This run uses the IHP SG13G2 PDK with a modified .lib file. The gates' delay, capacitance and power values were changed, so the results differ from those of the original IHP SG13G2. The other PDK files (.lef, .gds, wire RC) are unchanged.

[src/rtl/cmos_pkg.sv]
// Shared types, constants and SCCB line-level helpers for the camera init master.
package cmos_pkg;

    typedef enum logic [3:0] {
        PWR_OFF,
        PWR_RST,
        PWR_WAIT,
        FETCH,
        DELAY,
        START,
        BITS,
        STOP,
        GAP,
        DONE
    } state_e;

    localparam logic [15:0]  SCCB_TERM      = 16'hFFFF;
    localparam logic [7:0]   SCCB_DELAY_REG = 8'hF0;
    localparam int unsigned  SCCB_BITS      = 27;
    localparam int unsigned  SCCB_QUARTERS  = 120;
    localparam int unsigned  SLOT_W         = 5;

    // One sample of the three SCCB pad controls.
    typedef struct packed {
        logic c;
        logic d;
        logic oe;
    } sccb_bus_t;

    localparam sccb_bus_t BUS_IDLE = '{c: 1'b1, d: 1'b1, oe: 1'b1};

    // Ninth slot of each byte is the don't-care/ACK slot where the pad is released.
    function automatic logic is_ack_slot(input logic [SLOT_W-1:0] slot);
        return (slot == SLOT_W'(8)) || (slot == SLOT_W'(17)) || (slot == SLOT_W'(26));
    endfunction

    // 27 slots MSB first: address, X, register, X, value, X (X slots carry 1).
    function automatic logic [SCCB_BITS-1:0] sccb_frame(input logic [7:0] dev, input logic [15:0] entry);
        return {dev, 1'b1, entry[15:8], 1'b1, entry[7:0], 1'b1};
    endfunction

    // Pad levels for a given phase, quarter and bit slot.
    function automatic sccb_bus_t sccb_levels(
        input state_e                st,
        input logic [1:0]            q,
        input logic [SLOT_W-1:0]     slot,
        input logic [SCCB_BITS-1:0]  frame
    );
        sccb_bus_t              b;
        logic [SCCB_BITS-1:0]   sh;
        b  = BUS_IDLE;
        sh = frame << slot;
        case (st)
            START: b.d = ~q[1];
            BITS: begin
                b.c  = q[1];
                b.d  = sh[SCCB_BITS-1];
                b.oe = ~is_ack_slot(slot);
            end
            STOP: begin
                b.c = (q != 2'd0);
                b.d = q[1];
            end
            default: b = BUS_IDLE;
        endcase
        return b;
    endfunction

endpackage

[src/rtl/cmos_sccb_init_if.sv]
// Camera-side pins: power control plus the SCCB clock/data pad controls.
interface cmos_sccb_if;
    logic cmos_pwdn;
    logic cmos_reset_n;
    logic sio_c;
    logic sio_d_out;
    logic sio_d_oe;

    modport master (
        output cmos_pwdn,
        output cmos_reset_n,
        output sio_c,
        output sio_d_out,
        output sio_d_oe
    );

    modport slave (
        input cmos_pwdn,
        input cmos_reset_n,
        input sio_c,
        input sio_d_out,
        input sio_d_oe
    );
endinterface

[src/rtl/cmos_sccb_init.sv]
// Camera power-up sequencer and SCCB write master walking an external register table.
module cmos_sccb_init
    import cmos_pkg::*;
#(
    parameter int unsigned TICK_DIV  = 125,
    parameter int unsigned MS_CYCLES = 50000,
    parameter logic [7:0]  DEV_ADDR  = 8'h42,
    parameter int unsigned ROM_AW    = 8
) (
    input  logic               clk,
    input  logic               reset,
    input  logic               start,
    cmos_sccb_if.master        cam,
    output logic               busy,
    output logic               done,
    output logic [ROM_AW-1:0]  rom_index,
    input  logic [15:0]        rom_data
);

    localparam int unsigned TICK_W = (TICK_DIV > 1) ? $clog2(TICK_DIV) : 1;
    localparam int unsigned CNT_W  = 32;

    state_e                 state_q, state_d;
    logic [CNT_W-1:0]       cnt_q, cnt_d;
    logic [TICK_W-1:0]      tick_q, tick_d;
    logic [1:0]             quarter_q, quarter_d;
    logic [SLOT_W-1:0]      slot_q, slot_d;
    logic [SCCB_BITS-1:0]   frame_q, frame_d;
    logic [ROM_AW-1:0]      rom_index_q, rom_index_d;
    sccb_bus_t              bus_q, bus_d;
    logic                   pwdn_q, pwdn_d;
    logic                   rst_n_q, rst_n_d;
    logic                   busy_q, busy_d;
    logic                   done_q, done_d;

    logic                   bus_state;
    logic                   q_tick;
    logic                   last_q;
    logic                   entry_end;

    // State register and all registered outputs.
    always_ff @(posedge clk) begin
        if (reset) begin
            state_q     <= PWR_OFF;
            cnt_q       <= '0;
            tick_q      <= '0;
            quarter_q   <= '0;
            slot_q      <= '0;
            frame_q     <= '0;
            rom_index_q <= '0;
            bus_q       <= BUS_IDLE;
            pwdn_q      <= 1'b1;
            rst_n_q     <= 1'b0;
            busy_q      <= 1'b0;
            done_q      <= 1'b0;
        end else begin
            state_q     <= state_d;
            cnt_q       <= cnt_d;
            tick_q      <= tick_d;
            quarter_q   <= quarter_d;
            slot_q      <= slot_d;
            frame_q     <= frame_d;
            rom_index_q <= rom_index_d;
            bus_q       <= bus_d;
            pwdn_q      <= pwdn_d;
            rst_n_q     <= rst_n_d;
            busy_q      <= busy_d;
            done_q      <= done_d;
        end
    end

    // Next state, timebase and output levels; outputs decode the next state so they align with it.
    always_comb begin
        state_d     = state_q;
        cnt_d       = cnt_q;
        tick_d      = '0;
        quarter_d   = quarter_q;
        slot_d      = slot_q;
        frame_d     = frame_q;
        rom_index_d = rom_index_q;
        entry_end   = 1'b0;

        bus_state = (state_q == START) || (state_q == BITS) ||
                    (state_q == STOP)  || (state_q == GAP);
        q_tick    = bus_state && (tick_q == TICK_W'(TICK_DIV - 1));
        last_q    = q_tick && (quarter_q == 2'd3);

        if (bus_state && !q_tick) begin
            tick_d = tick_q + TICK_W'(1);
        end
        if (q_tick) begin
            quarter_d = quarter_q + 2'd1;
        end

        case (state_q)
            PWR_OFF: begin
                if (cnt_q == CNT_W'(MS_CYCLES - 1)) begin
                    cnt_d   = '0;
                    state_d = PWR_RST;
                end else begin
                    cnt_d = cnt_q + CNT_W'(1);
                end
            end
            PWR_RST: begin
                if (cnt_q == CNT_W'(MS_CYCLES - 1)) begin
                    cnt_d   = '0;
                    state_d = PWR_WAIT;
                end else begin
                    cnt_d = cnt_q + CNT_W'(1);
                end
            end
            PWR_WAIT: begin
                if (cnt_q == CNT_W'(MS_CYCLES - 1)) begin
                    cnt_d   = '0;
                    state_d = FETCH;
                end else begin
                    cnt_d = cnt_q + CNT_W'(1);
                end
            end
            FETCH: begin
                if (rom_data == SCCB_TERM) begin
                    state_d = DONE;
                end else if (rom_data[15:8] == SCCB_DELAY_REG) begin
                    // A zero delay skips the DELAY state entirely.
                    if (rom_data[7:0] == 8'd0) begin
                        entry_end = 1'b1;
                    end else begin
                        cnt_d   = CNT_W'(rom_data[7:0]) * CNT_W'(MS_CYCLES);
                        state_d = DELAY;
                    end
                end else begin
                    frame_d = sccb_frame(DEV_ADDR, rom_data);
                    slot_d  = '0;
                    state_d = START;
                end
            end
            DELAY: begin
                // Exactly val*MS_CYCLES cycles are spent here.
                if (cnt_q <= CNT_W'(1)) begin
                    cnt_d     = '0;
                    entry_end = 1'b1;
                end else begin
                    cnt_d = cnt_q - CNT_W'(1);
                end
            end
            START: begin
                if (last_q) begin
                    state_d = BITS;
                end
            end
            BITS: begin
                if (last_q) begin
                    if (slot_q == SLOT_W'(SCCB_BITS - 1)) begin
                        state_d = STOP;
                    end else begin
                        slot_d = slot_q + SLOT_W'(1);
                    end
                end
            end
            STOP: begin
                if (last_q) begin
                    state_d = GAP;
                end
            end
            GAP: begin
                if (last_q) begin
                    entry_end = 1'b1;
                end
            end
            DONE: begin
                if (start) begin
                    rom_index_d = '0;
                    state_d     = FETCH;
                end
            end
            default: state_d = PWR_OFF;
        endcase

        // The last table index acts as a terminator rather than wrapping to 0.
        if (entry_end) begin
            if (rom_index_q == {ROM_AW{1'b1}}) begin
                state_d = DONE;
            end else begin
                rom_index_d = rom_index_q + ROM_AW'(1);
                state_d     = FETCH;
            end
        end

        pwdn_d  = (state_d == PWR_OFF);
        rst_n_d = (state_d != PWR_OFF) && (state_d != PWR_RST);
        busy_d  = (state_d != DONE);
        done_d  = (state_d == DONE);
        bus_d   = sccb_levels(state_d, quarter_d, slot_d, frame_d);
    end

    assign cam.cmos_pwdn    = pwdn_q;
    assign cam.cmos_reset_n = rst_n_q;
    assign cam.sio_c        = bus_q.c;
    assign cam.sio_d_out    = bus_q.d;
    assign cam.sio_d_oe     = bus_q.oe;
    assign busy             = busy_q;
    assign done             = done_q;
    assign rom_index        = rom_index_q;

endmodule

[src/flat_wrapper.sv]
// flat-port wrapper written by rule: the top's interface ports become plain ports
module cmos_sccb_init_flat import cmos_pkg::*;
#(
    parameter int unsigned TICK_DIV  = 125,
    parameter int unsigned MS_CYCLES = 50000,
    parameter logic [7:0]  DEV_ADDR  = 8'h42,
    parameter int unsigned ROM_AW    = 8
)
  (clk, reset, start, busy, done, rom_index, rom_data, cam_cmos_pwdn, cam_cmos_reset_n, cam_sio_c, cam_sio_d_out, cam_sio_d_oe);
  cmos_sccb_if cam_i ();
  input  logic clk;
  input  logic reset;
  input  logic start;
  output logic busy;
  output logic done;
  output logic [ROM_AW-1:0] rom_index;
  input  logic [15:0] rom_data;
  output wire logic [$bits(cam_i.cmos_pwdn)-1:0] cam_cmos_pwdn;
  output wire logic [$bits(cam_i.cmos_reset_n)-1:0] cam_cmos_reset_n;
  output wire logic [$bits(cam_i.sio_c)-1:0] cam_sio_c;
  output wire logic [$bits(cam_i.sio_d_out)-1:0] cam_sio_d_out;
  output wire logic [$bits(cam_i.sio_d_oe)-1:0] cam_sio_d_oe;
  assign cam_cmos_pwdn = cam_i.cmos_pwdn;
  assign cam_cmos_reset_n = cam_i.cmos_reset_n;
  assign cam_sio_c = cam_i.sio_c;
  assign cam_sio_d_out = cam_i.sio_d_out;
  assign cam_sio_d_oe = cam_i.sio_d_oe;
  cmos_sccb_init #(.TICK_DIV(TICK_DIV), .MS_CYCLES(MS_CYCLES), .DEV_ADDR(DEV_ADDR), .ROM_AW(ROM_AW)) u_core (.clk(clk), .reset(reset), .start(start), .cam(cam_i), .busy(busy), .done(done), .rom_index(rom_index), .rom_data(rom_data));
endmodule
[config.mk]
export PLATFORM = ihp-sg13g2
export DESIGN_NAME = cmos_sccb_init_flat
export DESIGN_NICKNAME = d
export VERILOG_FILES = /design/src/rtl/cmos_pkg.sv /design/src/rtl/cmos_sccb_init_if.sv /design/src/rtl/cmos_sccb_init.sv /design/src/flat_wrapper.sv
export SDC_FILE = /design/constraint.sdc
export NUM_CORES = 1
export LEC_CHECK = 0
export BUFFER_PORTS_ARGS = -buffer_cell sg13g2_buf_4
export CAP_MARGIN = 30
export CORE_ASPECT_RATIO = 0.5
export CORE_MARGIN = 20
export CORE_UTILIZATION = 55
export CTS_CLUSTER_SIZE = 8
export DETAILED_ROUTE_END_ITERATION = 6
export GPL_TIMING_DRIVEN = 0
export HOLD_SLACK_MARGIN = 0.06
export LIB_FILES = /design/modified/sg13g2_stdcell_typ_1p20V_25C.lib
export PLACE_DENSITY = 0.8
export SLEW_MARGIN = 20
export SYNTH_ARGS = -nofsm -noshare
export SYNTH_HDL_FRONTEND = slang
export SYNTH_SLANG_ARGS = --single-unit
[constraint.sdc]
create_clock -name clk -period 3.5 [get_ports clk]
set_clock_uncertainty 0.05 [all_clocks]
set_input_delay 0.175 -clock clk [delete_from_list [all_inputs] [get_ports clk]]
set_output_delay 0.175 -clock clk [all_outputs]
set_load 0.01 [all_outputs]
[ihp-sg13g2_excerpts/config.mk]
# Excerpt of ihp-sg13g2/config.mk
# A value set with ?= is a default, which the design's own settings replace.
export DONT_USE_CELLS += \
sg13g2_lgcp_1 \
sg13g2_sighold \
sg13g2_slgcp_1 \
sg13g2_dfrbp_2
export IO_PLACER_V ?= Metal2
export IO_PLACER_H ?= Metal3
export MIN_ROUTING_LAYER    ?= Metal2
export MAX_ROUTING_LAYER    ?= Metal5
[ihp-sg13g2_excerpts/tech.lef]
# Excerpt of ihp-sg13g2/lef/sg13g2_tech.lef
LAYER Metal1
  TYPE ROUTING ;
  DIRECTION HORIZONTAL ;
  PITCH 0.42 ;
  WIDTH 0.16 ;
END Metal1
LAYER Metal2
  TYPE ROUTING ;
  DIRECTION VERTICAL ;
  PITCH 0.48 ;
  WIDTH 0.20 ;
END Metal2
LAYER Metal3
  TYPE ROUTING ;
  DIRECTION HORIZONTAL ;
  PITCH 0.42 ;
  WIDTH 0.20 ;
END Metal3
LAYER Metal4
  TYPE ROUTING ;
  DIRECTION VERTICAL ;
  PITCH 0.48 ;
  WIDTH 0.20 ;
END Metal4
LAYER Metal5
  TYPE ROUTING ;
  DIRECTION HORIZONTAL ;
  PITCH 0.42 ;
  WIDTH 0.20 ;
END Metal5
# Excerpt of ihp-sg13g2/lef/sg13g2_stdcell.lef
SITE CoreSite
  CLASS CORE ;
  SIZE 0.48 BY 3.78 ;
END CoreSite
[ihp-sg13g2_excerpts/setRC.tcl]
# Excerpt of ihp-sg13g2/setRC.tcl
# Resistance in kohm and capacitance in pF, per um of wire. Final timing uses extracted values instead.
set_layer_rc -layer Metal2 -resistance 2.53519E-03 -capacitance 1.69121E-04
set_layer_rc -layer Metal3 -resistance 1.54329E-03 -capacitance 1.82832E-04
set_layer_rc -layer Metal4 -resistance 6.31424E-04 -capacitance 1.66454E-04
set_layer_rc -layer Metal5 -resistance 6.84051E-04 -capacitance 8.57431E-05
set_wire_rc -signal -resistance 2.07259E-03 -capacitance 1.73072E-04
set_wire_rc -clock -resistance 2.48603E-03 -capacitance 1.44812E-04
[ihp-sg13g2_excerpts/modified/cells.lib]
/* Modified .lib (not the original IHP SG13G2 values) */
/* Excerpt of the modified library that the flow read. It holds, for a selection of cell families,
   the type with the most total area after synthesis of the first run. It also covers part of the
   worst setup path after synthesis of the first run. Some of that path's arcs have their delay
   table, with only the index points near the path's slews and loads. Where several tables fit an
   arc's edges, the slowest sets its delay; tables that set no delay on this path are left out. The
   other tables are samples, cut to their first index points. Everything else is left out. */
/* /design/modified/sg13g2_stdcell_typ_1p20V_25C.lib (modified) */
library (sg13g2_stdcell_typ_1p20V_25C) {
  delay_model : table_lookup;
  capacitive_load_unit (1,pf);
  leakage_power_unit : "1pW";
  time_unit : "1ns";
  voltage_unit : "1V";
  nom_voltage : 1.2;
  power_lut_template (POWER_7x7ds1) {
    variable_1 : input_transition_time;
    variable_2 : total_output_net_capacitance;
  }
  lu_table_template (TIMING_DELAY_7x7ds1) {
    variable_1 : input_net_transition;
    variable_2 : total_output_net_capacitance;
  }
  power_lut_template (passive_POWER_7x1ds1) {
    variable_1 : input_transition_time;
  }
  cell (sg13g2_a21oi_1) {
    area : 9.072;
    cell_leakage_power : 84.713;
    pin (Y) {
      direction : "output";
      function : "!((A1*A2)+B1)";
      max_capacitance : 0.3;
      internal_power () {
        related_pin : "B1";
        rise_power (POWER_7x7ds1) {
          index_1 ("0.0186, 0.0966, 0.174");
          index_2 ("0.001, 0.0234, 0.039");
          values ( \
            "0.00242526, 0.00290915, 0.00286451", \
            "0.00236097, 0.00264001, 0.00269195", \
            "0.00252751, 0.00255723, 0.00262158" \
          );
        }
      }
    }
    pin (A1) {
      direction : "input";
      capacitance : 0.00268239;
    }
    pin (A2) {
      direction : "input";
      capacitance : 0.00271405;
    }
    pin (B1) {
      direction : "input";
      capacitance : 0.00256168;
    }
  }
  cell (sg13g2_a221oi_1) {
    area : 14.5152;
    pin (Y) {
      direction : "output";
      function : "!((A1*A2)+(B1*B2)+C1)";
      max_capacitance : 0.3;
      timing () {
        related_pin : "B1";
        timing_sense : negative_unate;
        timing_type : combinational;
        when : "(A1 * !A2 * B2 * !C1)";
        cell_rise (TIMING_DELAY_7x7ds1) {
          index_1 ("0.0186, 0.0966");
          index_2 ("0.001, 0.0234, 0.039");
          values ( \
            "0.135519, 0.420649, 0.615978", \
            "0.173389, 0.462849, 0.659025" \
          );
        }
      }
    }
    pin (A1) {
      direction : "input";
      capacitance : 0.00264023;
    }
    pin (A2) {
      direction : "input";
      capacitance : 0.0026722;
    }
    pin (B1) {
      direction : "input";
      capacitance : 0.00260283;
    }
    pin (B2) {
      direction : "input";
      capacitance : 0.00268833;
    }
    pin (C1) {
      direction : "input";
      capacitance : 0.00254175;
    }
  }
  cell (sg13g2_and2_1) {
    area : 9.072;
    cell_leakage_power : 110.088;
    pin (X) {
      direction : "output";
      function : "(A*B)";
      max_capacitance : 0.3;
      timing () {
        related_pin : "A";
        timing_sense : positive_unate;
        timing_type : combinational;
        cell_rise (TIMING_DELAY_7x7ds1) {
          index_1 ("0.0186, 0.0966");
          index_2 ("0.001, 0.0234, 0.039");
          values ( \
            "0.101435, 0.206675, 0.273541", \
            "0.150685, 0.257415, 0.324164" \
          );
        }
      }
    }
    pin (A) {
      direction : "input";
      capacitance : 0.00244086;
    }
    pin (B) {
      direction : "input";
      capacitance : 0.00243468;
    }
  }
  cell (sg13g2_buf_1) {
    area : 7.2576;
    cell_leakage_power : 112.523;
    pin (X) {
      direction : "output";
      function : "A";
      max_capacitance : 0.3;
    }
    pin (A) {
      direction : "input";
      capacitance : 0.00230866;
    }
  }
  cell (sg13g2_buf_2) {
    area : 9.072;
    pin (X) {
      direction : "output";
      function : "A";
      max_capacitance : 0.6;
      timing () {
        related_pin : "A";
        timing_sense : positive_unate;
        timing_type : combinational;
        cell_fall (TIMING_DELAY_7x7ds1) {
          index_1 ("0.0186, 0.0966");
          index_2 ("0.001, 0.0468");
          values ( \
            "0.0787515, 0.158113", \
            "0.125554, 0.206592" \
          );
        }
      }
    }
    pin (A) {
      direction : "input";
      capacitance : 0.00267165;
    }
  }
  cell (sg13g2_dfrbpq_1) {
    area : 48.9888;
    cell_leakage_power : 296.099;
    pin (Q) {
      direction : "output";
      function : "IQ";
      max_capacitance : 0.3;
      timing () {
        related_pin : "CLK";
        timing_sense : non_unate;
        timing_type : rising_edge;
        cell_fall (TIMING_DELAY_7x7ds1) {
          index_1 ("0.0186, 0.0966, 0.174");
          index_2 ("0.001, 0.0234, 0.039");
          values ( \
            "0.186685, 0.253033, 0.294915", \
            "0.232192, 0.298692, 0.34074", \
            "0.262784, 0.329249, 0.371251" \
          );
        }
      }
    }
    pin (CLK) {
      direction : "input";
      capacitance : 0.0026035;
      internal_power () {
        rise_power (passive_POWER_7x1ds1) {
          index_1 ("0.0186, 0.0966");
          values ( \
            "0.0144713, 0.0139653" \
          );
        }
      }
    }
    pin (D) {
      direction : "input";
      capacitance : 0.00133444;
    }
    pin (RESET_B) {
      direction : "input";
      capacitance : 0.00478146;
    }
    ff (IQ,IQN) {
      clear : "RESET_B'";
      clocked_on : "CLK";
      next_state : "D";
    }
  }
  cell (sg13g2_inv_1) {
    area : 5.4432;
    cell_leakage_power : 38.432;
    pin (Y) {
      direction : "output";
      function : "!(A)";
      max_capacitance : 0.3;
      timing () {
        related_pin : "A";
        timing_sense : negative_unate;
        timing_type : combinational;
        cell_rise (TIMING_DELAY_7x7ds1) {
          index_1 ("0.0186, 0.0966, 0.174");
          index_2 ("0.001, 0.0234");
          values ( \
            "0.03496, 0.144325", \
            "0.0677168, 0.216544", \
            "0.0840808, 0.273751" \
          );
        }
      }
    }
    pin (A) {
      direction : "input";
      capacitance : 0.00324022;
    }
  }
  cell (sg13g2_mux2_1) {
    area : 18.144;
    cell_leakage_power : 278.363;
    pin (X) {
      direction : "output";
      function : "(!S*A0)+(S*A1)";
      max_capacitance : 0.3;
      timing () {
        related_pin : "S";
        timing_sense : negative_unate;
        timing_type : combinational;
        when : "(A0 * !A1)";
        cell_fall (TIMING_DELAY_7x7ds1) {
          index_1 ("0.0966, 0.174");
          index_2 ("0.001, 0.0234");
          values ( \
            "0.342264, 0.473614", \
            "0.384599, 0.515714" \
          );
        }
      }
    }
    pin (A0) {
      direction : "input";
      capacitance : 0.00214102;
    }
    pin (A1) {
      direction : "input";
      capacitance : 0.00222115;
    }
    pin (S) {
      direction : "input";
      capacitance : 0.00388874;
    }
  }
  cell (sg13g2_nand2_1) {
    area : 7.2576;
    cell_leakage_power : 49.5598;
    pin (Y) {
      direction : "output";
      function : "!(A*B)";
      max_capacitance : 0.3;
      internal_power () {
        related_pin : "B";
        rise_power (POWER_7x7ds1) {
          index_1 ("0.0186, 0.0966, 0.174");
          index_2 ("0.001, 0.0234, 0.039");
          values ( \
            "0.00304986, 0.00328054, 0.00324195", \
            "0.00281134, 0.0030677, 0.00307582", \
            "0.00299324, 0.00297128, 0.0030293" \
          );
        }
      }
    }
    pin (A) {
      direction : "input";
      capacitance : 0.00242418;
    }
    pin (B) {
      direction : "input";
      capacitance : 0.00250162;
    }
  }
  cell (sg13g2_nand4_1) {
    area : 10.8864;
    pin (Y) {
      direction : "output";
      function : "!(A*B*C*D)";
      max_capacitance : 0.3;
      timing () {
        related_pin : "D";
        timing_sense : negative_unate;
        timing_type : combinational;
        cell_fall (TIMING_DELAY_7x7ds1) {
          index_1 ("0.0966, 0.174");
          index_2 ("0.001, 0.0234");
          values ( \
            "0.163191, 0.434978", \
            "0.18975, 0.470154" \
          );
        }
      }
    }
    pin (A) {
      direction : "input";
      capacitance : 0.00241167;
    }
    pin (B) {
      direction : "input";
      capacitance : 0.00252869;
    }
    pin (C) {
      direction : "input";
      capacitance : 0.00254442;
    }
    pin (D) {
      direction : "input";
      capacitance : 0.00251945;
    }
  }
  cell (sg13g2_nor2_1) {
    area : 7.2576;
    cell_leakage_power : 48.0956;
    pin (Y) {
      direction : "output";
      function : "!(A+B)";
      max_capacitance : 0.3;
    }
    pin (A) {
      direction : "input";
      capacitance : 0.00337515;
    }
    pin (B) {
      direction : "input";
      capacitance : 0.00324016;
    }
  }
  cell (sg13g2_nor4_1) {
    area : 10.8864;
    pin (Y) {
      direction : "output";
      function : "!(A+B+C+D)";
      max_capacitance : 0.3;
      timing () {
        related_pin : "B";
        timing_sense : negative_unate;
        timing_type : combinational;
        cell_rise (TIMING_DELAY_7x7ds1) {
          index_1 ("0.174, 0.3294, 0.6408");
          index_2 ("0.001, 0.0234, 0.039");
          values ( \
            "0.180298, 0.501631, 0.719018", \
            "0.208194, 0.548944, 0.767367", \
            "0.243092, 0.633348, 0.861866" \
          );
        }
      }
    }
    pin (A) {
      direction : "input";
      capacitance : 0.00331529;
    }
    pin (B) {
      direction : "input";
      capacitance : 0.00333333;
    }
    pin (C) {
      direction : "input";
      capacitance : 0.00329929;
    }
    pin (D) {
      direction : "input";
      capacitance : 0.00314417;
    }
  }
  cell (sg13g2_o21ai_1) {
    area : 9.072;
    cell_leakage_power : 136.771;
    pin (Y) {
      direction : "output";
      function : "!((A1+A2)*B1)";
      max_capacitance : 0.3;
      timing () {
        related_pin : "A2";
        timing_sense : negative_unate;
        timing_type : combinational;
        cell_rise (TIMING_DELAY_7x7ds1) {
          index_1 ("0.0186, 0.0966, 0.174");
          index_2 ("0.001, 0.0234, 0.039");
          values ( \
            "0.0666715, 0.246655, 0.369059", \
            "0.100203, 0.287271, 0.410076", \
            "0.123738, 0.326946, 0.450251" \
          );
        }
      }
    }
    pin (A1) {
      direction : "input";
      capacitance : 0.0034727;
    }
    pin (A2) {
      direction : "input";
      capacitance : 0.00344082;
    }
    pin (B1) {
      direction : "input";
      capacitance : 0.00330592;
    }
  }
  cell (sg13g2_or2_1) {
    area : 9.072;
    cell_leakage_power : 59.7454;
    pin (X) {
      direction : "output";
      function : "(A+B)";
      max_capacitance : 0.3;
    }
    pin (A) {
      direction : "input";
      capacitance : 0.00229594;
    }
    pin (B) {
      direction : "input";
      capacitance : 0.00213632;
    }
  }
  cell (sg13g2_or3_1) {
    area : 12.7008;
    pin (X) {
      direction : "output";
      function : "(A+B+C)";
      max_capacitance : 0.3;
      timing () {
        related_pin : "C";
        timing_sense : positive_unate;
        timing_type : combinational;
        cell_rise (TIMING_DELAY_7x7ds1) {
          index_1 ("0.0186, 0.0966, 0.174");
          index_2 ("0.001, 0.0234");
          values ( \
            "0.0614753, 0.133549", \
            "0.100985, 0.174038", \
            "0.125808, 0.200151" \
          );
        }
      }
    }
    pin (A) {
      direction : "input";
      capacitance : 0.00241263;
    }
    pin (B) {
      direction : "input";
      capacitance : 0.0023507;
    }
    pin (C) {
      direction : "input";
      capacitance : 0.00223486;
    }
  }
  cell (sg13g2_tiehi) {
    area : 7.2576;
    cell_leakage_power : 51.0982;
    pin (L_HI) {
      direction : "output";
      function : "1";
    }
  }
  cell (sg13g2_xnor2_1) {
    area : 14.5152;
    cell_leakage_power : 179.186;
    pin (Y) {
      direction : "output";
      function : "!(A^B)";
      max_capacitance : 0.3;
      timing () {
        related_pin : "A";
        timing_sense : non_unate;
        timing_type : combinational;
        cell_rise (TIMING_DELAY_7x7ds1) {
          index_1 ("0.0186, 0.0966, 0.174");
          index_2 ("0.001, 0.0234");
          values ( \
            "0.0984569, 0.337411", \
            "0.148307, 0.395635", \
            "0.179275, 0.445924" \
          );
        }
      }
    }
    pin (A) {
      direction : "input";
      capacitance : 0.00455365;
    }
    pin (B) {
      direction : "input";
      capacitance : 0.00412153;
    }
  }
}
The following results are with the modified .lib, not the original.
Cells and area after synthesis of the first run, for the excerpt's cell types
Cells by type
  dfrbpq_1: count 92, area of all instances 4507.0 um^2
  a21oi_1: count 128, area of all instances 1161.2 um^2
  nand2_1: count 143, area of all instances 1037.8 um^2
  nor2_1: count 135, area of all instances 979.8 um^2
  o21ai_1: count 106, area of all instances 961.6 um^2
  xnor2_1: count 44, area of all instances 638.7 um^2
  buf_1: count 71, area of all instances 515.3 um^2
  a221oi_1: count 32, area of all instances 464.5 um^2
  mux2_1: count 23, area of all instances 417.3 um^2
  buf_2: count 41, area of all instances 372.0 um^2
  and2_1: count 40, area of all instances 362.9 um^2
  nor4_1: count 23, area of all instances 250.4 um^2
  inv_1: count 44, area of all instances 239.5 um^2
  or2_1: count 23, area of all instances 208.7 um^2
  nand4_1: count 17, area of all instances 185.1 um^2
  or3_1: count 11, area of all instances 139.7 um^2
  tiehi: count 1, area of all instances 7.3 um^2
  types not in the excerpt (22): count 340, area of all instances 3899.1 um^2
  total: count 1314, area of all instances 16347.7 um^2

Worst setup path after synthesis of the first run, arc by arc
Ideal clock, no wire load.
Launch
  path kind: register to register
  launch clock arrival: 0.0000 ns
Arc by arc
  dfrbpq_1: timing arc CLK -> Q, edges rise -> fall, input transition 0.0000 ns, fanout 2, load 0.0050 pF, arc delay 0.1876 ns
  buf_2: timing arc A -> X, edges fall -> fall, input transition 0.0313 ns, fanout 10, load 0.0298 pF, arc delay 0.1364 ns
  nor4_1: timing arc A -> Y, edges fall -> rise, input transition 0.0743 ns, fanout 1, load 0.0026 pF, arc delay 0.1809 ns
  nand4_1: timing arc D -> Y, edges rise -> fall, input transition 0.1312 ns, fanout 3, load 0.0127 pF, arc delay 0.3195 ns
  nor4_1: timing arc B -> Y, edges fall -> rise, input transition 0.2739 ns, fanout 3, load 0.0082 pF, arc delay 0.3062 ns
  a22oi_1: timing arc A1 -> Y, edges rise -> fall, input transition 0.2590 ns, fanout 1, load 0.0032 pF, arc delay 0.1792 ns
  o21ai_1: timing arc A2 -> Y, edges fall -> rise, input transition 0.1227 ns, fanout 2, load 0.0079 pF, arc delay 0.1671 ns
  mux2_1: timing arc S -> X, edges rise -> fall, input transition 0.1431 ns, fanout 1, load 0.0026 pF, arc delay 0.3772 ns
  buf_2: timing arc A -> X, edges fall -> fall, input transition 0.0694 ns, fanout 5, load 0.0134 pF, arc delay 0.1310 ns
  a21o_1: timing arc B1 -> X, edges fall -> fall, input transition 0.0454 ns, fanout 1, load 0.0026 pF, arc delay 0.1504 ns
  a221oi_1: timing arc B1 -> Y, edges fall -> rise, input transition 0.0380 ns, fanout 1, load 0.0023 pF, arc delay 0.1618 ns
  or3_1: timing arc C -> X, edges rise -> rise, input transition 0.1442 ns, fanout 1, load 0.0013 pF, arc delay 0.1173 ns
End of the path
  data arrival time: 2.4148 ns
  required time: 3.3080 ns
  setup slack: 0.8932 ns

The following results are with the modified .lib, not the original.
==> impl_metrics.csv, run 1 <==
group,metric,value,unit
logic_synthesis,synth.distinct_cells,39,
logic_synthesis,synth_compound_area_share,21.3,%
power_and_ir_drop,power.leakage,590,nW
floorplan,start_util,57.3,%
logic_synthesis,synth-seq-area-share,27.6,%
power_and_ir_drop,powerDensity,181,mW/mm2
timing,max_slew_margin,72.5,%
final_layout,num-nets-final,1579,
setup_path,critPathKind,"reg2reg",
floorplan,die_area,0.0460,mm2
timing,finalSetupViolCount,0,
clocking,cts.sinks,92,
logic_synthesis,ys_top_cells_by_area,"dfrbpq_1, a21oi_1, nand2_1",
power_and_ir_drop,ir_drop,10.6,mV
setup_path,crit_required,3.68,ns
floorplan,dieHeight,162,um
logic_synthesis,synth_comb_area_leader,"simple AND/OR/NAND/NOR gates",
route,drt-vias-per-instance,6.81,
clocking,cts_tree,"built",
timing,whs,0.103,ns
clocking,cts_buffer_depth,2,
global_route,grt_pass1_vias,9885,
setup_path,path_delay_family,"simple AND/OR/NAND/NOR gates",
logic_synthesis,synth_most_common_cell,"nand2_1",
setup_path,cp_slowest_stage_delay,0.49,ns
setup_path,arrival,3.55,ns
place,gp_congestion,0.548,
floorplan,coreArea,0.0285,mm2
floorplan,die_x,284,um
timing,maxSlewViolCount,0,
floorplan,rows,31,
place,dp_cells,1521,
final_layout,postLayoutCoreUtil,67.0,%
setup_path,cp_max_fo,8,
status,failed_checks,"fanout limit",
timing,worst_pin_slew,0.689,ns
route,metal3WireLength,19.6,mm
final_layout,layout.cells.non_filler,1562,
route,routedWlPerCell,27.1,um
global_route,grt_max_degree,17,
logic_synthesis,synthXorXnorAreaFrac,5.33,%
global_route,antenna_found_initial,0,
job,drv_cap,0,
route,routed_wl,42.3,mm
logic_synthesis,synthSimpleGateAreaFrac,33.0,%
setup_path,crit_chain,"buf_2 > nor2b_1 > buf_2 > buf_1 > mux2_2 > nand3_1 > nand2_2 > nand2_1 > buf_2 > mux4_1 > o21ai_1 > o21ai_1 > nand3b_1 > o21ai_1",
logic_synthesis,yosys-top-cells-count,"nand2_1, nor2_1, a21oi_1, o21ai_1, dfrbpq_1",
status,status,"finished, violations left",
global_route,overflow,0,
logic_synthesis,ys.warnings.count,1,
floorplan,io_pins,34,
clocking,cts_root_buf,"buf_8",
timing,maxClockFrequency,296,MHz
global_route,grt_use_total,12.0,%
timing,hold_viol_final,0,
setup_path,cp-start-kind,"flop",
timing,drv_fanout,1,
route,wl_metal2,18.1,mm
route,num_vias,10600,
logic_synthesis,netlist_instances,1314,
route,wl_metal4,4.31,mm
timing,fin_ws,0.125,ns
clocking,cts_inserted_buffers,17,
final_layout,area_growth,16.9,%
logic_synthesis,synthFlopType,"dfrbpq_1",
timing,rsz0062_at_grt,"yes",
logic_synthesis,syn_area_per_cell,12.4,um2
route,drt_iter0_drc,798,
min_path,min_path_type,"in2reg",
final_layout,drive_above_1_share,10.3,%
final_layout,fillers,1489,
clocking,insertion_delay,0.40,ns
final_layout,multiInputGateArea,0.0103,mm2
final_layout,seq_area,0.00451,mm2
place,dp_hpwl,33.7,mm
floorplan,num_tap_cells,0,
global_route,grt_pass1_wl,65.8,mm
clocking,clkSlewWorstSetupHoldPaths,0.04,ns
logic_synthesis,synthMuxAreaShare,3.02,%
route,drt_pass1_iterations,5,
setup_path,cp_num_buf_inv,4,
setup_path,crit_slowest_cell,"mux4_1",
timing,tns,0,ns
route,drcViolationCount,0,
logic_synthesis,synth_seq_cells,92,
final_layout,num_antenna_cells,0,
logic_synthesis,synth.top_cell.area_share,27.6,%
route,postRouteAntennaNets,0,
clocking,htreeDepth,4,
place,numPortBuffers,27,
timing,post-route-period-util,96.4,%
timing,period_needed,3.37,ns
setup_path,cp-end-kind,"flop",
logic_synthesis,synth_area,0.0163,mm2
place,post-place-ws,-0.787,ns
logic_synthesis,synth_area_leader_cell,"dfrbpq_1",
registers in the layout (all words and copies together) (netlist names):
signal / cells
u_core.state_q: 4
u_core.busy: 1
u_core.cam.sio_d_oe: 1
u_core.done: 1
u_core.rom_index: 8
u_core.cam.sio_c: 1
u_core.cam.cmos_pwdn: 1
u_core.frame_q: 27
u_core.tick_q: 7
u_core.quarter_q: 2
u_core.cnt_q: 32
u_core.cam.sio_d_out: 1
u_core.slot_q: 5
u_core.cam.cmos_reset_n: 1
logic make-up after synthesis:
group / count (synthesis)
buffers and inverters: 181
xor gates and xnor gates: 60
muxes: 25
other: 1
and+or+nand+nor: 612
DFF: 92
AOI/OAI and AO/OA: 343
worst reg2reg max path, delay by kind of cell (launching register included):
| family | cells | stage delay [ns] |
|---|---|---|
| AOI/OAI and AO/OA | 3 | 0.43 |
| buffers and inverters | 4 | 0.69 |
| DFF | 1 | 0.24 |
| muxes | 2 | 0.85 |
| and+or+nand+nor | 5 | 0.95 |
report_power, final:
| part | switching (mW) | internal, mW |
|---|---|---|
| combinational | 0.281 | 0.223 |
| sequential | 0.00357 | 1.86 |
| clock | 0.330 | 0.763 |
metrics by stage:
stage	instance area, um2	total power [mW]
after floorplan	17000	2.24
after global placement	17400	2.33
after detailed placement	18000	2.36
after CTS	19000	3.45
after global routing	19100	3.55
final	19100	3.46
per-layer routing:
| layer | up-vias | GRT usage [%] | part of all wire (%) |
|---|---|---|---|
| Metal4 | 27 | 0.955 | 10 |
| Metal5 | - | 0.216 | 0.85 |
| Metal1 | 5036 | - | - |
| Metal3 | 771 | 19.7 | 46 |
| Metal2 | 4805 | 27.9 | 43 |
final cells by class:
cell class              instances  area share (%)
multi-input cells            1040            53.8
inverters                      45            1.29
tie cells                      92            3.49
flip-flops and latches         92            23.6
repair buffers                136            6.65
plain buffers                 136            7.07
clock buffers                  21            4.11
path summary, 6_finish.rpt:
check	slack [ns]	endpoint	cells after the start	from
worst min register to register	0.31	u_core.frame_q[24]	1	u_core.frame_q[24]
worst max-delay path	0.13	u_core.cam.sio_d_out	14	u_core.state_q[2]
worst min-delay path	0.10	u_core.frame_q[13]	3	rom_data[11]
worst max register to register	0.13	u_core.cam.sio_d_out	14	u_core.state_q[2]
what timing repair did:
item / in CTS / in global routing
endpoints found under the hold margin: 5 / 0
setup buffers: 2 / 13
endpoints found under the setup margin: 24 / 34
cloned: 0 / 0
pin swaps: 4 / 11
gates resized for setup: 9 / 17
hold buffers: 5 / 0
placed cells by master, fill, tap and decap left out, types with 4 or more instances in the layout:
cell type | Yosys | routed
buf_1 | 71 | 154
nand2_1 | 143 | 141
nor2_1 | 135 | 135
a21oi_1 | 128 | 127
o21ai_1 | 106 | 106
dfrbpq_1 | 92 | 92
tiehi | 1 | 92
buf_2 | 41 | 65
nand3_1 | 57 | 57
nor3_1 | 52 | 51
a22oi_1 | 50 | 50
inv_1 | 44 | 44
xnor2_1 | 44 | 44
buf_4 | 14 | 42
and2_1 | 40 | 40
nand2b_1 | 37 | 36
a221oi_1 | 32 | 32
nor2b_1 | 30 | 30
a21o_1 | 25 | 25
or2_1 | 23 | 23
nor4_1 | 23 | 22
mux2_1 | 23 | 22
nand4_1 | 17 | 17
buf_16 | 1 | 17
xor2_1 | 16 | 16
or3_1 | 11 | 11
buf_8 | 9 | 10
nand3b_1 | 10 | 10
and3_1 | 9 | 9
nor4_2 | 6 | 7
nand2_2 | 3 | 5
dlygate4sd3_1 | 0 | 5
nor3_2 | 3 | 4
and4_1 | 4 | 4
or4_1 | 4 | 4
Note: power is estimated with default switching activity, not from simulation.
==> inputs of run 2 (changes only) <==
PLACE_DENSITY = 0.72   (was 0.8)
The following results are with the modified .lib, not the original.
==> impl_metrics.csv, run 2 (synthesis results as in run 1) <==
group,metric,value,unit
status,status,"finished, violations left",
status,failed_checks,"fanout limit",
timing,period_needed,3.34,ns
final_layout,num-nets-final,1579,
final_layout,fillers,1561,
route,routedWlPerCell,27.5,um
floorplan,coreArea,0.0285,mm2
global_route,overflow,0,
global_route,grt-busiest-layer,"Metal2",
floorplan,dieHeight,162,um
setup_path,crit_required,3.70,ns
global_route,grt_pass1_wl,66.1,mm
setup_path,cp-end-kind,"flop",
clocking,cts_buffer_depth,2,
final_layout,final_cell_mix,"buf_1, nand2_1, nor2_1",
floorplan,start_util,57.3,%
floorplan,die_x,284,um
power_and_ir_drop,ir_drop,8.20,mV
setup_path,crit_slowest_cell,"nand4_1",
final_layout,postLayoutCoreUtil,67.1,%
place,dp_cells,1521,
final_layout,layout_commonest_cell,"buf_1",
final_layout,regMostFlops,"u_core.cnt_q",
timing,finalSetupViolCount,0,
setup_path,cp_max_fo,8,
timing,hold_viol_final,0,
global_route,grt_use_total,12.1,%
timing,whs,0.0983,ns
floorplan,io_pins,34,
setup_path,critPathKind,"reg2reg",
timing,fin_ws,0.158,ns
floorplan,rows,31,
timing,maxClockFrequency,299,MHz
global_route,antenna_found_initial,0,
final_layout,largest_reg_flops,32,
clocking,insertion_delay,0.40,ns
global_route,use_metal2,29.7,%
place,gp_congestion,0.489,
final_layout,layout.cells.non_filler,1562,
floorplan,die_area,0.0460,mm2
power_and_ir_drop,power,3.47,mW
job,drv_cap,0,
global_route,grt_max_degree,17,
final_layout,drive_above_1_share,10.8,%
timing,maxSlewViolCount,0,
setup_path,cp-start-kind,"flop",
setup_path,cp_slowest_stage_delay,0.42,ns
clocking,clkSlewWorstSetupHoldPaths,0.04,ns
clocking,cts_inserted_buffers,17,
setup_path,crit_chain,"buf_8 > buf_1 > nor4_2 > nand4_1 > nor4_2 > buf_2 > nor2_1 > buf_1 > buf_1 > buf_1 > buf_1 > a221oi_1 > a21oi_1 > a21o_1",
route,routed_wl,43.0,mm
clocking,cts_tree,"built",
clocking,cts_root_buf,"buf_8",
global_route,grt_pass1_vias,9934,
setup_path,arrival,3.55,ns
timing,post-route-period-util,95.5,%
power_and_ir_drop,power.leakage,574,nW
final_layout,num_antenna_cells,0,
route,num_vias,10500,
power_and_ir_drop,powerDensity,181,mW/mm2
min_path,min_path_type,"in2reg",
timing,worst_pin_slew,0.602,ns
route,postRouteAntennaNets,0,
route,drt_iter0_drc,1119,
floorplan,num_tap_cells,0,
route,drt_pass1_iterations,5,
clocking,cts.sinks,92,
global_route,globalRoutemetal4Util,0.640,%
final_layout,area_growth,17.0,%
place,dp_hpwl,34.1,mm
place,numPortBuffers,27,
route,drcViolationCount,0,
timing,drv_fanout,1,
global_route,use_metal3,19.4,%
setup_path,cpMostUsedCell,"buf_1",
route,drt-vias-per-instance,6.74,
clocking,htreeDepth,4,
place,post-place-ws,-0.843,ns
timing,max_slew_margin,76.0,%
==> run 2: final timing paths <==
check                           slack (ns)               start  cells after the start                  to
worst min-delay path                   0.1         rom_data[9]                      3  u_core.frame_q[11]
worst max-delay path                  0.16    u_core.cnt_q[10]                     14    u_core.cnt_q[22]
worst min register to register        0.31  u_core.frame_q[24]                      1  u_core.frame_q[24]
worst max register to register        0.16    u_core.cnt_q[10]                     14    u_core.cnt_q[22]
==> run 2: area by class of cell <==
type	instances	area, um2	share of cell area (%)
Buffer	136	1360	7.09
Clock buffer	21	786	4.11
Inverter	45	247	1.29
Multi-Input combinational cell	1040	10300	53.8
Sequential cell	92	4510	23.6
Tie cell	92	668	3.49
Timing Repair Buffer	136	1280	6.68
==> run 2: routing by layer <==
metal / wire length (um) / up-vias
Metal4: 4080 / 29
Metal5: 193 / -
Metal1: - / 5030
Metal2: 19500 / 4796
Metal3: 19300 / 672
==> run 2: power breakdown <==
part | internal (mW) | total, mW | switching [mW]
clock | 0.763 | 1.09 | 0.329
combinational | 0.226 | 0.513 | 0.287
sequential | 1.86 | 1.87 | 0.00344
==> run 2: timing repair <==
action	in CTS	in global routing
hold endpoints to repair	4	0
resized for setup	8	27
hold buffers	4	0
pin swaps	3	10
setup buffers	2	14
setup endpoints to repair	30	38
==> run 2: metrics by stage <==
step	setup TNS [ns]	area [um2]
CTS	0	18900
global placement	-0.113	17400
floorplan	0	17000
detailed placement	-13.24	18000
global route	-0.0370	19100
finish	0	19100
==> run 2: critical path, delay by kind of cell, from the launching register on <==
kind	cells	cell delay, ns
buffers and inverters	7	1.34
DFF	1	0.23
AOI/OAI and AO/OA	3	0.63
and+or+nand+nor	4	0.97
==> inputs of run 3 (changes only) <==
CORE_UTILIZATION = 33   (was 55)
PLACE_DENSITY = 0.47   (was 0.72)
The following results are with the modified .lib, not the original.
==> impl_metrics.csv, run 3 (synthesis results as in run 1) <==
group,metric,value,unit
timing,maxClockFrequency,292,MHz
setup_path,crit_cells,18,
setup_path,cp-end-kind,"flop",
min_path,hold-path-endpoint,"u_core.frame_q[15]",
power_and_ir_drop,ir_drop,6.25,mV
route,wl_metal2,20.9,mm
min_path,min_from,"rom_data[13]",
timing,max_slew_margin,72.9,%
timing,period_needed,3.43,ns
final_layout,area_growth,17.9,%
final_layout,postLayoutCoreUtil,40.5,%
power_and_ir_drop,power,3.51,mW
clocking,insertion_delay,0.30,ns
final_layout,layout_commonest_cell,"nand2_1",
route,routed_wl,46.9,mm
floorplan,rows,40,
route,routedWlPerCell,30.0,um
final_layout,largest_reg_flops,32,
global_route,overflow,0,
floorplan,io_pins,34,
route,postRouteAntennaNets,0,
setup_path,r2r_setup_slack,0.21,ns
timing,maxSlewViolCount,0,
power_and_ir_drop,power.leakage,1590,nW
floorplan,die_area,0.0700,mm2
timing,post-route-period-util,98.0,%
global_route,grt_use_total,8.59,%
clocking,clkSlewWorstSetupHoldPaths,0.04,ns
setup_path,r2r-end,"u_core.cnt_q[29]",
status,status,"finished, violations left",
setup_path,cp_max_fo,8,
final_layout,final_cell_mix,"nand2_1, buf_1, nor2_1",
place,gp_congestion,0.469,
clocking,htreeDepth,4,
floorplan,start_util,34.4,%
global_route,antenna_found_initial,0,
power_and_ir_drop,powerDensity,182,mW/mm2
setup_path,crit_chain,"buf_8 > buf_4 > buf_8 > buf_2 > buf_4 > buf_4 > buf_2 > buf_4 > buf_2 > buf_2 > o21ai_1 > a22oi_1 > xnor2_1 > a221oi_1 > a221oi_1 > xor2_1 > nand2_1 > a221oi_1",
route,drt_iter0_drc,692,
floorplan,coreArea,0.0475,mm2
floorplan,dieHeight,197,um
setup_path,r2r-start,"u_core.cnt_q[10]",
floorplan,die_x,355,um
job,drv_cap,0,
setup_path,cp_num_buf_inv,10,
clocking,cts_inserted_buffers,17,
route,wl_metal4,2.36,mm
timing,hold_viol_final,0,
clocking,cts.sinks,92,
route,drt-vias-per-instance,6.39,
timing,finalSetupViolCount,0,
setup_path,reg2reg_depth,13,
clocking,cts_tree,"built",
final_layout,fillers,3161,
route,num_vias,10000,
setup_path,arrival,3.48,ns
route,drt_pass1_iterations,5,
final_layout,drive_above_1_share,12.2,%
setup_path,crit_required,3.55,ns
timing,drv_fanout,1,
place,dp_hpwl,37.8,mm
route,drcViolationCount,0,
min_path,min_path_type,"in2reg",
place,numPortBuffers,27,
global_route,grt_pass1_vias,10100,
timing,worst_pin_slew,0.680,ns
setup_path,cp-start-kind,"input pin",
min_path,min_delay_path_depth,3,
setup_path,crit_slowest_cell,"xor2_1",
setup_path,cp_slowest_stage_delay,0.33,ns
final_layout,regMostFlops,"u_core.cnt_q",
floorplan,num_tap_cells,0,
route,metal3WireLength,23.7,mm
global_route,grt_max_degree,17,
status,failed_checks,"fanout limit",
final_layout,num_antenna_cells,0,
setup_path,critPathKind,"in2reg",
clocking,cts_root_buf,"buf_16",
global_route,grt_pass1_wl,70.1,mm
final_layout,num-nets-final,1583,
setup_path,path_delay_family,"buffers and inverters",
setup_path,crit_start,"rom_data[5]",
timing,rsz0062_at_grt,"yes",
clocking,cts_buffer_depth,2,
[run 3: changes by cell type in the layout (fill, tap and decap cells not counted), moves of 2 or more]
cell | before | now
a21oi_2 | 3 | 5
nand2_1 | 142 | 140
buf_2 | 73 | 80
buf_1 | 146 | 136
dlygate4sd3_1 | 4 | 2
nand2_2 | 4 | 6
buf_4 | 43 | 51
a21oi_1 | 127 | 125
[run 3: metal layers]
layer / vias up / global-route usage, % / share of wire (%)
Metal1: 5043 / - / -
Metal2: 4602 / 18.3 / 44
Metal4: 6 / 0.244 / 5.0
Metal3: 349 / 16.0 / 50
Metal5: - / 0 / 0.10
[run 3: where the power goes]
part / internal, mW / switching (mW)
combinational: 0.230 / 0.293
sequential: 1.87 / 0.00315
clock: 0.774 / 0.339
[run 3: area by class of cell]
type                            instances  area, um2  share of cell area [%]
Clock buffer                           21        807                    4.19
Inverter                               45        247                    1.28
Timing Repair Buffer                  140       1360                    7.07
Tie cell                               92        668                    3.46
Buffer                                136       1370                    7.10
Multi-Input combinational cell       1040      10300                    53.5
Sequential cell                        92       4510                    23.4
[run 3: metrics by stage]
step,cell area (um2),std cells,worst slack (ns),hold slack (ns),setup TNS [ns]
floorplan,17000,1405,0.893,0.275,0
global placement,17400,1432,-0.342,0.296,-0.857
detailed placement,18000,1521,-1.03,0.297,-19.04
CTS,19000,1552,0.00585,0.0705,0
global route,19300,1566,-0.124,0.0912,-0.190
finish,19300,1566,0.0703,0.101,0
[run 3: how the worst max path moves through the flow]
stage,end,slack (ns)
after floorplan,u_core.cam.sio_c,0.89
after global placement,u_core.cam.sio_d_out,-0.34
after detailed placement,u_core.cnt_q[18],-1.03
after CTS,u_core.cnt_q[18],0.006
after global routing,u_core.cnt_q[18],-0.12
final,u_core.cnt_q[18],0.07
[run 3: what timing repair did]
action                                  CTS  global route
endpoints found under the setup margin   33            38
pin swaps                                 9            15
endpoints found under the hold margin     2             0
resized for setup                        24            36
cloned                                    0             0
setup buffers                             8            14
hold buffers                              2             0
[run 3: worst min-delay path, cell delays in order]
cell,delay (ns)
buf_4,0.07
nand2_1,0.05
a21oi_1,0.09
